### config.mk
export PLATFORM = asap7
export DESIGN_NAME = fetch_stage
export DESIGN_NICKNAME = d
export VERILOG_FILES = /design/src/rtl/fetch_stage_pkg.sv /design/src/rtl/if_id_reg.sv /design/src/rtl/fetch_stage.sv
export SDC_FILE = /design/constraint.sdc
export NUM_CORES = 1
export LEC_CHECK = 0
export ABC_AREA = 0
export BUFFER_PORTS_ARGS = -buffer_cell BUFx2_ASAP7_75t_R
export CAP_MARGIN = 20
export CORE_ASPECT_RATIO = 1.2
export CORE_MARGIN = 1
export CORE_UTILIZATION = 40
export CORNER = TC
export DETAILED_ROUTE_END_ITERATION = 10
export GPL_TIMING_DRIVEN = 0
export HOLD_SLACK_MARGIN = 2.0
export PLACE_DENSITY_LB_ADDON = 0.1
export SLEW_MARGIN = 25
export SYNTH_ARGS = -nofsm -noshare
export SYNTH_HDL_FRONTEND = slang
export SYNTH_SLANG_ARGS = --single-unit
### constraint.sdc
# times in ps, capacitances in fF
create_clock -name i_clk -period 850 [get_ports i_clk]
set_clock_uncertainty 15 [all_clocks]
set_input_delay 85 -clock i_clk [delete_from_list [all_inputs] [get_ports i_clk]]
set_output_delay 85 -clock i_clk [all_outputs]
set_load 2 [all_outputs]
### src/rtl/fetch_stage_pkg.sv
// rtl/fetch_stage_pkg.sv - shared constants, IF/ID payload type and PC helper for the fetch stage
package fetch_stage_pkg;

  localparam logic [31:0] FETCH_NOP_INSTR = 32'h0000_0013;
  localparam logic [31:0] FETCH_RESET_PC  = 32'h0000_0000;

  typedef struct packed {
    logic [31:0] pc;
    logic [31:0] pc_four;
    logic [31:0] instr;
    logic        vld;
  } if_id_t;

  function automatic logic [31:0] align_pc(input logic [31:0] addr);
    return {addr[31:2], 2'b00};
  endfunction

endpackage

### src/rtl/if_id_reg.sv
// rtl/if_id_reg.sv - IF/ID pipeline register; bubble outranks hold, reset loads a NOP bubble
module if_id_reg
  import fetch_stage_pkg::*;
#(
  parameter logic [31:0] NOP_INSTR = FETCH_NOP_INSTR
) (
  input  logic   i_clk,
  input  logic   i_reset,
  input  logic   i_hold,
  input  logic   i_bubble,
  input  if_id_t i_d,
  output if_id_t o_q
);

  if_id_t data_q;
  if_id_t data_d;
  if_id_t bubble_val;

  assign bubble_val = '{pc: 32'h0, pc_four: 32'h0, instr: NOP_INSTR, vld: 1'b0};

  always_comb begin
    data_d = data_q;
    if (i_bubble) begin
      data_d = bubble_val;
    end else if (!i_hold) begin
      data_d = i_d;
    end
  end

  always_ff @(posedge i_clk or posedge i_reset) begin
    if (i_reset) begin
      data_q <= bubble_val;
    end else begin
      data_q <= data_d;
    end
  end

  assign o_q = data_q;

endmodule

### src/rtl/fetch_stage.sv
// rtl/fetch_stage.sv - PC register, next-PC mux and IF/ID capture; FETCH_MISALIGN_CHK_EN adds a sticky misaligned-redirect flag
module fetch_stage
  import fetch_stage_pkg::*;
#(
  parameter logic [31:0] RESET_PC  = FETCH_RESET_PC,
  parameter logic [31:0] NOP_INSTR = FETCH_NOP_INSTR
) (
  input  logic        i_clk,
  input  logic        i_reset,
  input  logic        i_stall,
  input  logic        i_redirect,
  input  logic [31:0] i_redirect_pc,
  output logic [31:0] o_imem_addr,
  input  logic [31:0] i_imem_rdata,
  output logic [31:0] o_id_pc,
  output logic [31:0] o_id_pc_four,
  output logic [31:0] o_id_instr,
  output logic        o_id_vld,
  output logic        o_misalign_err
);

  logic [31:0] pc_q;
  logic [31:0] pc_d;
  logic [31:0] pc_plus4;
  if_id_t      if_id_d;
  if_id_t      if_id_q;

  assign pc_plus4 = pc_q + 32'd4;

  // Redirect wins over stall so the wrong-path flush is never lost.
  always_comb begin
    pc_d = pc_q;
    if (i_redirect) begin
      pc_d = align_pc(i_redirect_pc);
    end else if (!i_stall) begin
      pc_d = pc_plus4;
    end
  end

  always_ff @(posedge i_clk or posedge i_reset) begin
    if (i_reset) begin
      pc_q <= RESET_PC;
    end else begin
      pc_q <= pc_d;
    end
  end

  assign if_id_d = '{pc: pc_q, pc_four: pc_plus4, instr: i_imem_rdata, vld: 1'b1};

  if_id_reg #(
    .NOP_INSTR(NOP_INSTR)
  ) u_if_id_reg (
    .i_clk   (i_clk),
    .i_reset (i_reset),
    .i_hold  (i_stall),
    .i_bubble(i_redirect),
    .i_d     (if_id_d),
    .o_q     (if_id_q)
  );

  assign o_imem_addr  = pc_q;
  assign o_id_pc      = if_id_q.pc;
  assign o_id_pc_four = if_id_q.pc_four;
  assign o_id_instr   = if_id_q.instr;
  assign o_id_vld     = if_id_q.vld;

`ifdef FETCH_MISALIGN_CHK_EN
  logic misalign_q;
  logic misalign_d;

  assign misalign_d = misalign_q | (i_redirect & (|i_redirect_pc[1:0]));

  always_ff @(posedge i_clk or posedge i_reset) begin
    if (i_reset) begin
      misalign_q <= 1'b0;
    end else begin
      misalign_q <= misalign_d;
    end
  end

  assign o_misalign_err = misalign_q;
`else
  logic unused_redirect_lsbs;
  assign unused_redirect_lsbs = ^i_redirect_pc[1:0];
  assign o_misalign_err = 1'b0;
`endif

endmodule

==> results of run 1 <==
[registers in the layout, indices dropped and copies added, names as in the netlist]
| signal | cells |
|---|---|
| o_imem_addr | 30 |
| u_if_id_reg.o_q | 94 |
[layer usage]
metal | part of all wire | track usage
M4 | 0.093 | 0.0346
M7 | 0 | 0
M6 | 0.0012 | 0
M5 | 0.040 | 0.0338
M2 | 0.38 | 0.229
M3 | 0.49 | 0.206
[cells by family (layout without fill, tap and decap cells)]
kind of cell | Yosys count | count (layout) | share of synthesized area
compound gates | 150 | 150 | 0.170
xor+xnor | 20 | 20 | 0.0338
buf+inv | 178 | 406 | 0.0974
flops | 124 | 124 | 0.491
other cells | 2 | 127 | 0.000914
simple gates | 217 | 217 | 0.207
[metrics by stage]
stage,power [mW],area (um2),hold slack [ps],cells,util
2_1_floorplan,0.213,101,39.8,816,-
3_3_place_gp,0.243,119,42.0,1132,0.505
3_5_place_dp,0.244,120,42.0,1135,0.510
4_1_cts,0.432,125,2.79,1166,0.532
5_1_grt,0.443,125,2.38,1168,0.533
6_report,0.430,125,8.02,1168,0.533
[power breakdown]
part,internal [mW],switching [mW]
Combinational,0.0445,0.0500
Sequential,0.136,0.0107
Clock,0.119,0.0692
Total,0.300,0.130
[worst max path at each step]
stage,start,end,slack (ps),depth (start not counted)
2_1_floorplan,i_reset,u_if_id_reg.o_q[1],274,1
4_1_cts,o_imem_addr[2],u_if_id_reg.o_q[59],489,6
3_3_place_gp,i_reset,u_if_id_reg.o_q[2],121,2
6_report,o_imem_addr[2],u_if_id_reg.o_q[59],485,6
3_5_place_dp,o_imem_addr[2],u_if_id_reg.o_q[64],491,6
5_1_grt,o_imem_addr[2],u_if_id_reg.o_q[59],477,6
[Yosys cell counts (all sizes together)]
library cell / n
OR2: 11
AND4: 3
BUF: 49
TIELO: 1
AND2: 85
AOI21: 2
XNOR2: 18
AO22: 4
DFFASRHQN: 124
AND3: 13
OAI21: 13
AND5: 1
AOI211: 1
AO21: 61
OR4: 15
AO31: 3
AO222: 1
AOI22: 1
INV: 129
OA211: 38
AO32: 11
OA21: 10
AO221: 5
XOR2: 2
NOR2: 5
NOR3: 4
NAND2: 45
TIEHI: 1
OR3: 28
OR5: 7
[cell type report]
cell class                      instances  area (um2)
Buffer                                 49        3.67
Multi-Input combinational cell        387        39.3
Clock buffer                           27        4.96
Tap cell                              124        3.62
Inverter                              129        5.69
Sequential cell                       124        47.0
Clock inverter                          3       0.248
Tie cell                              127        5.55
Timing Repair Buffer                  198        15.2
Fill cell                            1374         110
==> flow_summary.ini, run 1 <==
[run_status]
outcome = complete, no violations

[placed_design]
port_buffers = 192
pre_cts_ws_ps = 491
globalplace.congestion = 0.560
place_hpwl_um = 1920

[yosys]
synth_seq_cells = 124
syn-cell-area_um2 = 95.7
synth_top_area_cell = DFFASRHQNx1
avgSynthCellArea_um2 = 0.138
synth.distinct_cells = 33
ys_top_cells_by_area = DFFASRHQNx1, AND2x2, INVx1
yosys_warnings = 1
yosysSeqAreaShare = 0.491
synth_top_cell_area_share = 0.491
synth_cells = 691

[cts]
ctsHoldBuffers = 1
cts_setup_buffers = 0
path_clk_slew_ps = 14
cts_tree = built
numCtsBuffers = 17
clkSinkCount = 124
clockBufferDepth = 2
clk_latency_ps = 84
cts_root_buf = BUFx4
cts-resized-gates = 0
cts_max_level = 4

[power_and_ir_drop]
max-vdd-ir-drop_mv = 1.39
leakagePower_nw = 87.9
powerDensity_nw_per_um2 = 3430

[detailed_routing]
via_count = 7606
m2_length_um = 969
wire_per_inst_um = 2.21
totalWireLength_um = 2580
routed-wl-m4_um = 239
firstDrtPassIters = 4
viasPerCell = 6.51
drtIter0Drc = 138
wl_m3_um = 1270
antenna_left = 0
drc_errors = 0

[worst_hold_path]
hp-start = i_redirect_pc[12]
hold-path-cell-count = 2
holdPathEnd = o_imem_addr[12]
hp-class = primary input to flop

[worst_setup_path]
max_stage_delay_ps = 83
required_ps = 899
r2r-start = o_imem_addr[2]
r2r_setup_slack_ps = 485
path_cells = OR5x1 > BUFx6f > OR4x1 > NOR3x1 > AND5x1 > OR3x1
crit_path_start_kind = flop
slowest_stage = DFFASRHQNx1
end_kind = flop
r2r_end = u_if_id_reg.o_q[59]
path_max_fanout = 10
cp_num_buf_inv = 1
arrival_ps = 415
worstSetupPathType = flop to flop
ff2ff_path_depth = 6
cpLargestDelayFamily = simple AND/OR/NAND/NOR gates

[cells_and_area]
syn_to_final_growth_pct = 30.8
final_nets = 1101
drive_gt1_frac = 0.425
mostFrequentLayoutCells = BUFx2, INVx1, DFFASRHQNx1, TIEHIx1, AND2x2
layout_commonest_cell = BUFx2
diodes = 0

[floorplan]
die_width_um = 16.1
start_util = 0.407
rows = 62
die_area_um2 = 305
io_pins = 198
die_h_um = 18.9
fp.coreArea_um2 = 235

[global_routing]
overflow = 0
grtUsageTotal = 0.103
grt_pass1_vias = 6907
grt_max_degree = 35
grt_first_pass_wirelength_um = 3880

[sta]
finalWorstSetupSlack_ps = 485
tightest_slew_ps = 79.1
min_period_ps = 365
fin_setup_tns_ps = 0
setup_viol = 0
hold_viol_final = 0
slew_headroom = 0.753
rsz0062_at_grt = no
period_share = 0.430
fmax_ghz = 2.74
drv_slew = 0

[job]
cap_viol_max_count = 0
Note: power is estimated with default switching activity, not from simulation.
==> run 2: changes to the inputs <==
--- a/config.mk
+++ b/config.mk
@@ -5,7 +5,7 @@
 export SDC_FILE = /design/constraint.sdc
 export NUM_CORES = 1
 export LEC_CHECK = 0
-export ABC_AREA = 0
+export ABC_AREA = 1
 export BUFFER_PORTS_ARGS = -buffer_cell BUFx2_ASAP7_75t_R
 export CAP_MARGIN = 20
 export CORE_ASPECT_RATIO = 1.2
==> constraint.sdc (replaced) <==
# times in ps, capacitances in fF
create_clock -name i_clk -period 380 [get_ports i_clk]
set_clock_uncertainty 15 [all_clocks]
set_input_delay 38 -clock i_clk [delete_from_list [all_inputs] [get_ports i_clk]]
set_output_delay 38 -clock i_clk [all_outputs]
set_load 2 [all_outputs]
==> flow_summary.ini, run 2 <==
[run_status]
outcome = complete, no violations

[placed_design]
placed_area_um2 = 114
place_hpwl_um = 1720
port_buffers = 191
dp.cells = 1036
globalplace.congestion = 0.552
pre_cts_ws_ps = 72.7

[floorplan]
fp.coreArea_um2 = 221
io_pins = 198
rows = 60
die_width_um = 15.7
die_area_um2 = 291
start_util = 0.409
die_h_um = 18.5

[yosys]
synth_top_cell_area_share = 0.519
synth_cells = 598
synth_top_area_cell = DFFASRHQNx1
synth.distinct_cells = 26
avgSynthCellArea_um2 = 0.151
ys_top_cells_by_area = DFFASRHQNx1, AO22x1, INVx1
synth_seq_cells = 124
syn-cell-area_um2 = 90.5
ys.flop_type = DFFASRHQNx1
yosysSeqAreaShare = 0.519
synthTopCellsByCount = INVx1, DFFASRHQNx1, AO22x1
async_flop_share = 1.00
yosys_warnings = 1
yosysMostFrequentCell = INVx1

[detailed_routing]
firstDrtPassIters = 3
routed-wl-m4_um = 223
top_layer_used = M5
drtIter0Drc = 122
wire_per_inst_um = 1.87
m2_length_um = 856
wl_m3_um = 1170
totalWireLength_um = 2340
via_count = 7405
drc_errors = 0
viasPerCell = 5.91
antenna_left = 0

[job]
cap_viol_max_count = 0

[sta]
rsz0062_at_grt = no
finalWorstSetupSlack_ps = 74.6
min_period_ps = 305
setup_viol = 0
fmax_ghz = 3.27
period_share = 0.804
tightest_slew_ps = 154
hold_viol_final = 0
drv_slew = 0
slew_headroom = 0.518

[worst_setup_path]
arrival_ps = 352
path_cells = NOR2x2 > NAND2x2 > NOR2x2 > NAND2x2 > INVx1 > AO21x1 > OAI21x1
required_ps = 427
path_max_fanout = 6
max_stage_delay_ps = 88
worstSetupPathType = flop to flop
slowest_stage = DFFASRHQNx1
end_kind = flop
crit_path_start_kind = flop

[power_and_ir_drop]
leakagePower_nw = 90.9
powerDensity_nw_per_um2 = 7210
max-vdd-ir-drop_mv = 2.80

[cts]
cts_max_level = 4
cts_root_buf = BUFx4
numCtsBuffers = 17
clockBufferDepth = 2
cts_tree = built
clk_latency_ps = 83
path_clk_slew_ps = 15
clkSinkCount = 124

[worst_hold_path]
hp-class = primary input to flop

[cells_and_area]
drive_gt1_frac = 0.433
layout_commonest_cell = BUFx2
mostFrequentLayoutCells = BUFx2, INVx1, DFFASRHQNx1, TIEHIx1, AO22x1
design_area_um2 = 133
syn_to_final_growth_pct = 46.9
largest_reg_flops = 94
diodes = 0
final_nets = 1188
utilization = 0.601
finalNonFillerCells = 1253

[global_routing]
grt_pass1_vias = 7222
grt_first_pass_wirelength_um = 3680
grt_max_degree = 53
overflow = 0
grtUsageTotal = 0.0997
-- run 2: area by class of cell --
cell class | count | area [um2]
Tap cell | 120 | 3.50
Tie cell | 127 | 5.55
Fill cell | 1294 | 88.3
Clock buffer | 22 | 4.10
Clock inverter | 10 | 1.18
Timing Repair Buffer | 378 | 28.2
Inverter | 132 | 5.90
Sequential cell | 124 | 47.0
Buffer | 33 | 2.46
Multi-Input combinational cell | 307 | 35.1
-- run 2: cell families (layout without fill, tap and decap cells) --
group / Yosys count / after routing / share of synthesized area
AOI/OAI and AO/OA: 165 / 165 / 0.229
xor gates and xnor gates: 10 / 10 / 0.0177
buffers and inverters: 165 / 575 / 0.0918
DFF: 124 / 124 / 0.519
other: 2 / 127 / 0.000966
and+or+nand+nor: 132 / 132 / 0.141
-- run 2: what timing repair did --
| action | in CTS | in global routing |
|---|---|---|
| hold endpoints to repair | 111 | 0 |
| hold buffers | 185 | 0 |
| setup buffers | 0 | 0 |
| resized for setup | 0 | 0 |
-- run 2: worst paths after layout --
kind                                      from             endpoint  slack [ps]  cells after the start
setup / recovery                o_imem_addr[2]  u_if_id_reg.o_q[51]          75                      7
hold / removal                i_redirect_pc[5]       o_imem_addr[5]           5                      4
setup reg to reg                o_imem_addr[2]  u_if_id_reg.o_q[51]          75                      7
hold reg to reg            u_if_id_reg.o_q[41]  u_if_id_reg.o_q[41]          41                      1
max in group asynchronous              i_reset  u_if_id_reg.o_q[54]         254                      6
min in group asynchronous              i_reset  u_if_id_reg.o_q[19]          16                      6
-- run 2: report_power, final --
part | total [mW] | internal, mW | switching [mW]
registers | 0.320 | 0.300 | 0.0203
logic | 0.229 | 0.101 | 0.127
clock network | 0.409 | 0.234 | 0.175
-- run 2: layer usage --
| layer | up-vias | GRT usage |
|---|---|---|
| M1 | 2842 | - |
| M2 | 4046 | 0.220 |
| M3 | 417 | 0.208 |
| M4 | 100 | 0.0292 |
| M5 | 0 | 0.0316 |
| M6 | 0 | 0 |
| M7 | - | 0 |
-- run 2: worst max-delay path: cells and delay by family, from the launching register on --
kind                   cells  cell delay, ps
and+or+nand+nor            4             106
DFF                        1              88
AOI/OAI and AO/OA          2              49
buffers and inverters      1              22
-- run 2: metrics by stage --
stage	hold slack, ps	total power, mW	setup TNS, ps
2_1_floorplan	28.8	0.454	0
3_3_place_gp	41.8	0.518	-34.3
3_5_place_dp	42.1	0.521	0
4_1_cts	2.99	0.965	0
5_1_grt	2.00	0.991	0
6_report	5.16	0.958	0
